==> src/rtl/locl_rxb_pkg.sv <==
// Shared types and constants for the local NoC receive packet buffer.
package locl_rxb_pkg;

  localparam int unsigned TYPE_W  = 2;
  localparam int unsigned PTYPE_W = 3;
  localparam int unsigned DATA_W  = 64;
  localparam int unsigned MGRID_W = 6;
  localparam int unsigned CNT_W   = 16;

  localparam logic [1:0] CNTL_MOM     = 2'b00;
  localparam logic [1:0] CNTL_SOM     = 2'b01;
  localparam logic [1:0] CNTL_EOM     = 2'b10;
  localparam logic [1:0] CNTL_SOM_EOM = 2'b11;

  typedef enum logic [1:0] {
    ST_IDLE    = 2'd0,
    ST_IN_PKT  = 2'd1,
    ST_DISCARD = 2'd2
  } wr_state_e;

  typedef struct packed {
    logic [1:0]         cntl;
    logic [TYPE_W-1:0]  pkt_type;
    logic [PTYPE_W-1:0] ptype;
    logic               pvalid;
    logic [MGRID_W-1:0] mgr_id;
    logic [DATA_W-1:0]  data;
  } flit_t;

endpackage

==> src/rtl/locl_rxb_mem.sv <==
// Flit storage: DEPTH x flit_t register array, one write port, registered read
// with write-to-read forwarding so a flit written this cycle can be shown next cycle.
module locl_rxb_mem
  import locl_rxb_pkg::*;
#(
  parameter int unsigned DEPTH = 16,
  localparam int unsigned AW = $clog2(DEPTH)
) (
  input  logic          clk,
  input  logic          rst_i,
  input  logic          we_i,
  input  logic [AW-1:0] waddr_i,
  input  flit_t         wdata_i,
  input  logic [AW-1:0] raddr_i,
  output flit_t         rdata_o
);

  flit_t mem_q [DEPTH];
  flit_t rdata_q;

  // Storage write port.
  always_ff @(posedge clk) begin
    if (we_i) begin
      mem_q[waddr_i] <= wdata_i;
    end
  end

  // Registered read; clears to zero on reset so idle output fields read 0.
  always_ff @(posedge clk) begin
    if (rst_i) begin
      rdata_q <= '0;
    end else if (we_i && (waddr_i == raddr_i)) begin
      rdata_q <= wdata_i;
    end else begin
      rdata_q <= mem_q[raddr_i];
    end
  end

  assign rdata_o = rdata_q;

endmodule

==> src/rtl/noc_locl_rx_pkt_buffer.sv <==
// Store-and-forward buffer on the local NoC receive path: only complete,
// well-formed packets are presented downstream. Optional manager-ID filter
// is enabled with `define LOCL_RXB_MGRID_FILTER_EN.
module noc_locl_rx_pkt_buffer
  import locl_rxb_pkg::*;
#(
  parameter int unsigned DEPTH = 16
) (
  input  logic               clk,
  input  logic               reset_poweron,
  input  logic               noc__locl__dp_valid,
  input  logic [1:0]         noc__locl__dp_cntl,
  output logic               locl__noc__dp_ready,
  input  logic [TYPE_W-1:0]  noc__locl__dp_type,
  input  logic [PTYPE_W-1:0] noc__locl__dp_ptype,
  input  logic [DATA_W-1:0]  noc__locl__dp_data,
  input  logic               noc__locl__dp_pvalid,
  input  logic [MGRID_W-1:0] noc__locl__dp_mgrId,
  output logic               rxb__cons__dp_valid,
  output logic [1:0]         rxb__cons__dp_cntl,
  input  logic               cons__rxb__dp_ready,
  output logic [TYPE_W-1:0]  rxb__cons__dp_type,
  output logic [PTYPE_W-1:0] rxb__cons__dp_ptype,
  output logic [DATA_W-1:0]  rxb__cons__dp_data,
  output logic               rxb__cons__dp_pvalid,
  output logic [MGRID_W-1:0] rxb__cons__dp_mgrId,
  output logic [CNT_W-1:0]   rxb__pkt_count,
  output logic               rxb__err_malformed,
  output logic               rxb__err_oversize
`ifdef LOCL_RXB_MGRID_FILTER_EN
  ,
  input  logic [MGRID_W-1:0] cfg__rxb__mgrId,
  output logic [CNT_W-1:0]   rxb__filt_count
`endif
);

  localparam int unsigned AW = $clog2(DEPTH);
  localparam int unsigned PW = AW + 1;

  wr_state_e       state_q, state_d;
  logic [PW-1:0]   wr_spec_q, wr_spec_d;
  logic [PW-1:0]   wr_commit_q, wr_commit_d;
  logic [PW-1:0]   rd_q, rd_d;
  logic [PW-1:0]   ws_c;
  logic            ready_q, ready_d;
  logic            valid_q, valid_d;
  logic            mal_q, mal_d;
  logic            ovs_q, ovs_d;
  logic [CNT_W-1:0] cnt_q, cnt_d;
  logic            accept, pop, we, start;
  flit_t           in_flit, out_flit;
`ifdef LOCL_RXB_MGRID_FILTER_EN
  logic [CNT_W-1:0] filt_q, filt_d;
`endif

  assign accept = noc__locl__dp_valid && ready_q;
  assign pop    = valid_q && cons__rxb__dp_ready;

  assign in_flit = '{cntl:     noc__locl__dp_cntl,
                     pkt_type: noc__locl__dp_type,
                     ptype:    noc__locl__dp_ptype,
                     pvalid:   noc__locl__dp_pvalid,
                     mgr_id:   noc__locl__dp_mgrId,
                     data:     noc__locl__dp_data};

  // Write FSM, pointer update, oversize detection and next output values.
  always_comb begin
    state_d     = state_q;
    wr_spec_d   = wr_spec_q;
    wr_commit_d = wr_commit_q;
    cnt_d       = cnt_q;
    mal_d       = 1'b0;
    ovs_d       = 1'b0;
    we          = 1'b0;
    start       = 1'b0;
    ws_c        = wr_spec_q;
`ifdef LOCL_RXB_MGRID_FILTER_EN
    filt_d      = filt_q;
`endif
    rd_d = rd_q + PW'(pop);

    if (accept) begin
      unique case (state_q)
        ST_IDLE: begin
          case (noc__locl__dp_cntl)
            CNTL_SOM, CNTL_SOM_EOM: start = 1'b1;
            CNTL_MOM: begin
              mal_d   = 1'b1;
              state_d = ST_DISCARD;
            end
            default: mal_d = 1'b1;
          endcase
        end
        ST_IN_PKT: begin
          case (noc__locl__dp_cntl)
            CNTL_MOM: begin
              we        = 1'b1;
              wr_spec_d = wr_spec_q + PW'(1);
            end
            CNTL_EOM: begin
              we          = 1'b1;
              wr_spec_d   = wr_spec_q + PW'(1);
              wr_commit_d = wr_spec_q + PW'(1);
              cnt_d       = cnt_q + CNT_W'(1);
              state_d     = ST_IDLE;
            end
            default: begin
              // Restart mid-packet: drop the partial packet, then start afresh.
              ws_c      = wr_commit_q;
              wr_spec_d = wr_commit_q;
              mal_d     = 1'b1;
              start     = 1'b1;
            end
          endcase
        end
        ST_DISCARD: begin
          case (noc__locl__dp_cntl)
            CNTL_SOM: start = 1'b1;
            CNTL_MOM: state_d = ST_DISCARD;
            default:  state_d = ST_IDLE;
          endcase
        end
        default: state_d = ST_IDLE;
      endcase

      if (start) begin
`ifdef LOCL_RXB_MGRID_FILTER_EN
        if (noc__locl__dp_mgrId != cfg__rxb__mgrId) begin
          filt_d  = filt_q + CNT_W'(1);
          state_d = (noc__locl__dp_cntl == CNTL_SOM) ? ST_DISCARD : ST_IDLE;
        end else
`endif
        begin
          we        = 1'b1;
          wr_spec_d = ws_c + PW'(1);
          if (noc__locl__dp_cntl == CNTL_SOM) begin
            state_d = ST_IN_PKT;
          end else begin
            wr_commit_d = ws_c + PW'(1);
            cnt_d       = cnt_q + CNT_W'(1);
            state_d     = ST_IDLE;
          end
        end
      end
    end

    // A full buffer holding only an uncommitted packet can never drain.
    if ((state_d == ST_IN_PKT) && ((wr_spec_d - rd_d) == PW'(DEPTH)) &&
        (wr_commit_d == rd_d)) begin
      wr_spec_d = wr_commit_d;
      state_d   = ST_DISCARD;
      ovs_d     = 1'b1;
    end

    ready_d = (state_d == ST_DISCARD) || ((wr_spec_d - rd_d) != PW'(DEPTH));
    valid_d = (rd_d != wr_commit_d);
  end

  // State, pointer and status registers.
  always_ff @(posedge clk) begin
    if (reset_poweron) begin
      state_q     <= ST_IDLE;
      wr_spec_q   <= '0;
      wr_commit_q <= '0;
      rd_q        <= '0;
      ready_q     <= 1'b0;
      valid_q     <= 1'b0;
      mal_q       <= 1'b0;
      ovs_q       <= 1'b0;
      cnt_q       <= '0;
    end else begin
      state_q     <= state_d;
      wr_spec_q   <= wr_spec_d;
      wr_commit_q <= wr_commit_d;
      rd_q        <= rd_d;
      ready_q     <= ready_d;
      valid_q     <= valid_d;
      mal_q       <= mal_d;
      ovs_q       <= ovs_d;
      cnt_q       <= cnt_d;
    end
  end

`ifdef LOCL_RXB_MGRID_FILTER_EN
  // Filtered-packet counter.
  always_ff @(posedge clk) begin
    if (reset_poweron) begin
      filt_q <= '0;
    end else begin
      filt_q <= filt_d;
    end
  end
  assign rxb__filt_count = filt_q;
`endif

  locl_rxb_mem #(.DEPTH(DEPTH)) u_mem (
    .clk     (clk),
    .rst_i   (reset_poweron),
    .we_i    (we),
    .waddr_i (ws_c[AW-1:0]),
    .wdata_i (in_flit),
    .raddr_i (rd_d[AW-1:0]),
    .rdata_o (out_flit)
  );

  assign locl__noc__dp_ready  = ready_q;
  assign rxb__cons__dp_valid  = valid_q;
  assign rxb__cons__dp_cntl   = out_flit.cntl;
  assign rxb__cons__dp_type   = out_flit.pkt_type;
  assign rxb__cons__dp_ptype  = out_flit.ptype;
  assign rxb__cons__dp_data   = out_flit.data;
  assign rxb__cons__dp_pvalid = out_flit.pvalid;
  assign rxb__cons__dp_mgrId  = out_flit.mgr_id;
  assign rxb__pkt_count       = cnt_q;
  assign rxb__err_malformed   = mal_q;
  assign rxb__err_oversize    = ovs_q;

endmodule

==> config.mk <==
export PLATFORM = asap7
export DESIGN_NAME = noc_locl_rx_pkt_buffer
export DESIGN_NICKNAME = d
export VERILOG_FILES = /design/src/rtl/locl_rxb_pkg.sv /design/src/rtl/locl_rxb_mem.sv /design/src/rtl/noc_locl_rx_pkt_buffer.sv
export SDC_FILE = /design/constraint.sdc
export NUM_CORES = 2
export LEC_CHECK = 0
export BUFFER_PORTS_ARGS = -buffer_cell BUFx2_ASAP7_75t_R
export CAP_MARGIN = 40
export CORE_MARGIN = 1
export CORE_UTILIZATION = 55
export CORNER = WC
export CTS_CLUSTER_DIAMETER = 25
export DETAILED_ROUTE_END_ITERATION = 12
export PLACE_DENSITY = 0.74
export REMOVE_ABC_BUFFERS = 1
export SYNTH_ARGS = -nofsm -noshare
export SYNTH_HDL_FRONTEND = slang
export SYNTH_SLANG_ARGS = --single-unit
==> constraint.sdc <==
# times in ps, capacitances in fF
create_clock -name clk -period 1100 [get_ports clk]
set_input_delay 165 -clock clk [delete_from_list [all_inputs] [get_ports clk]]
set_output_delay 165 -clock clk [all_outputs]
set_load 5 [all_outputs]
==> flow_summary.yaml <==
global_route:
  grt_max_degree: 106
  grt_overflow: 0
  grt_pass1_vias: 53100
  grt.total_usage_pct: 12.5
  grt_pass1_wl_mm: 29.5
sta:
  finClkSkew_ps: 17.3
  slew_headroom_pct: 1.68
  slew_violations: 0
  fmax_mhz: 1160
  worstMarginPinSlew_ps: 315
  finalSetupViolations: 0
  fin_tns_setup_ps: 0
  min_period_ps: 865
  post-route-period-util_pct: 78.7
  whs_ps: 71.4
  finalHoldViolations: 0
  grt_setup_unrepaired: "false"
placed_design:
  placedInstanceArea_um2: 887
  hpwl_mm: 10.5
  portBuffers: 179
  place_congestion: 0.561
  dp_cells: 6780
worst_setup_path:
  start_kind: "flip-flop"
  crit_buf_inv: 1
  max_stage_delay_ps: 129
  cp_data_arrival_time_ps: 991
  cp_slowest_cell: "XOR2x2"
  r2r_start: "rxb__cons__dp_valid"
  worst-setup-path-type: "reg2reg"
  crit_start: "rxb__cons__dp_valid"
  cp_max_fo: 60
  crit_chain: "OR3x1 -> OR2x2 -> XOR2x2 -> XNOR2x2 -> OR4x1 -> BUFx6f -> NAND3x1 -> OA211x2"
  path_depth: 8
  r2r_cells: 8
  required_ps: 1226
  end_kind: "flip-flop"
  cp_top_family: "simple AND/OR/NAND/NOR gates"
final_layout:
  fillCellCount: 8082
  nets: 6568
  n_antenna_cell: 0
  regArea_um2: 397
  area_growth_pct: 1.79
  drive_gt1_share_pct: 24.1
  final_area_um2: 922
  multi_input_comb_area_um2: 446
  stdcell_count: 6923
min_path:
  min_path_type: "in2reg"
  hold_start: "reset_poweron"
  hold_depth: 2
clock_tree:
  clk_latency_ps: 157
  cts_max_path_buffers: 3
  cts_setup_buffers: 0
  clk_pin_slew_worst_paths_ps: 24
  cts_hold_repair.buffers: 0
  cts_resized: 0
  ctsHtreeMaxLevel: 3
  numCtsBuffers: 77
  cts_tree: "done"
  clock-root-buffer: "BUFx8"
  numClockSinks: 1363
drt:
  antenna_left: 0
  dr.pass1.iters: 5
  drt_wl_total_mm: 19.6
  via_count: 59800
  vias_per_cell: 8.64
  post-route-drc-count: 0
  detail_route.wl_per_cell_um: 2.82
  first_iter_violations: 1713
die:
  core.rowCount: 149
  die-area_mm2: 0.00181
  die_h_um: 42.6
  initial_core_util_pct: 55.6
  boundaryPins: 180
  coreArea_mm2: 0.00163
  die_x_um: 42.6
logic_synthesis:
  postSynthAreaPerCell_um2: 0.132
  async_flop_share_pct: 0
  synth_cells: 6870
  syn_area_um2: 905
  synth_seq_cells: 1363
  ys_seq_area_share_pct: 43.9
  ys_types: 43
  ys.flop_type: "DFFHQNx1"
  yosys_warnings: 1
pwr:
  p_total_mw: 4.84
  leakage_nw: 11200
  powerDensity_mw_per_mm2: 5250
  vdd_drop_max_uv: 1740
run:
  maxCapViolations: 0
run_status:
  status: "finished clean"
[registers in the layout (all words and copies together), names as in the netlist]
name,flops
u_mem.rdata_o,78
locl__noc__dp_ready,1
u_mem.mem_q,1248
wr_spec_q,5
rxb__pkt_count,16
rd_q,5
state_q,2
rxb__err_oversize,1
wr_commit_q,5
rxb__err_malformed,1
rxb__cons__dp_valid,1
[through the flow]
step	utilization, %	setup WS (ps)
after floorplan	-	-2765
after global placement	54.4	167
after detailed placement	54.4	168
after CTS	56.6	271
after global routing	56.6	214
final	56.6	235
[power by group]
group / internal, mW / switching (mW) / total, mW / leakage [nW]
Clock: 0.492 / 0.408 / 0.901 / 726
Sequential: 1.96 / 0.270 / 2.24 / 4420
Combinational: 1.05 / 0.639 / 1.70 / 6000
[kinds of logic after synthesis]
kind of cell / after synthesis / synth area share [%]
simple gates: 2259 / 22.5
xor+xnor: 31 / 0.556
fa+ha+maj: 3 / 0.0435
compound gates: 2332 / 26.2
flops: 1363 / 43.9
buf+inv: 882 / 6.81
[area by class of cell]
cell class,count,area share [%]
clock inverters,14,0.266
clock buffers,129,3.55
repair buffers,306,2.91
multi-input cells,4625,48.4
flip-flops and latches,1363,43.1
inverters,113,0.547
well taps,373,1.18
[synth_stat cells (all sizes together), types with 2 or more instances]
library cell  instances  area share (%)
AO21               1571              15
INV                 113            0.55
XOR2                  8            0.14
OR2                  11            0.11
OR3                 172             1.7
OA22                  3           0.048
AOI21                 7           0.090
NAND2                20            0.19
MAJ                   3           0.043
OA31                  6            0.14
AND4                  6           0.068
NOR3                  3           0.053
XNOR2                23            0.41
DFFHQN             1363              44
AND5                  4           0.052
OAI22                 2           0.032
AND2                653             6.3
OAI21                 7           0.090
OA211               396             5.1
AND3                 34            0.33
NAND3                78             1.4
AO221               314             5.1
NOR2               1264              12
OR5                   5           0.064
OR4                   9            0.10
AO222                 2           0.039
AO31                  4            0.10
BUF                 769             6.3
OA21                 15            0.17
[final timing paths]
| check | end | slack (ps) |
|---|---|---|
| setup / recovery | u_mem.rdata_o[76] | 235 |
| hold / removal | locl__noc__dp_ready | 71 |
| setup reg to reg | u_mem.rdata_o[76] | 235 |
| hold reg to reg | rxb__pkt_count[14] | 98 |
[worst register-to-register path, delay by kind of cell (launching register included)]
kind,cells,stage delay (ps)
XOR/XNOR,2,210
buffers and inverters,1,77
flip-flops,1,93
AND/OR/NAND/NOR,4,407
AO/OA/AOI/OAI,1,48
[cell usage in the layout, fill, tap and decap left out, types with 16 or more instances in the layout]
cell | Yosys | final
AO21x1 | 1571 | 1571
DFFHQNx1 | 1363 | 1363
NOR2x1 | 1264 | 1264
AND2x2 | 652 | 652
OA211x2 | 396 | 396
AO221x1 | 313 | 313
BUFx2 | 750 | 222
OR3x1 | 172 | 172
INVx1 | 110 | 109
NAND3x1 | 78 | 78
BUFx16f | 0 | 71
BUFx5 | 0 | 36
AND3x1 | 34 | 34
BUFx6f | 1 | 34
BUFx3 | 14 | 29
NAND2x1 | 20 | 20
XNOR2x2 | 19 | 19
BUFx10 | 0 | 16
[metal layers]
metal / global-route usage, % / up-vias / share of wire [%] / wire [µm]
M1: - / 22700 / - / -
M2: 31.7 / 33000 / 39 / 7730
M3: 25.2 / 3728 / 47 / 9150
M4: 2.38 / 287 / 12 / 2310
M5: 1.83 / 6 / 1.9 / 365
M6: 0 / 2 / 0.010 / 2
M7: 0 / - / 0.015 / 3
Power figures use the tool's default switching activity.
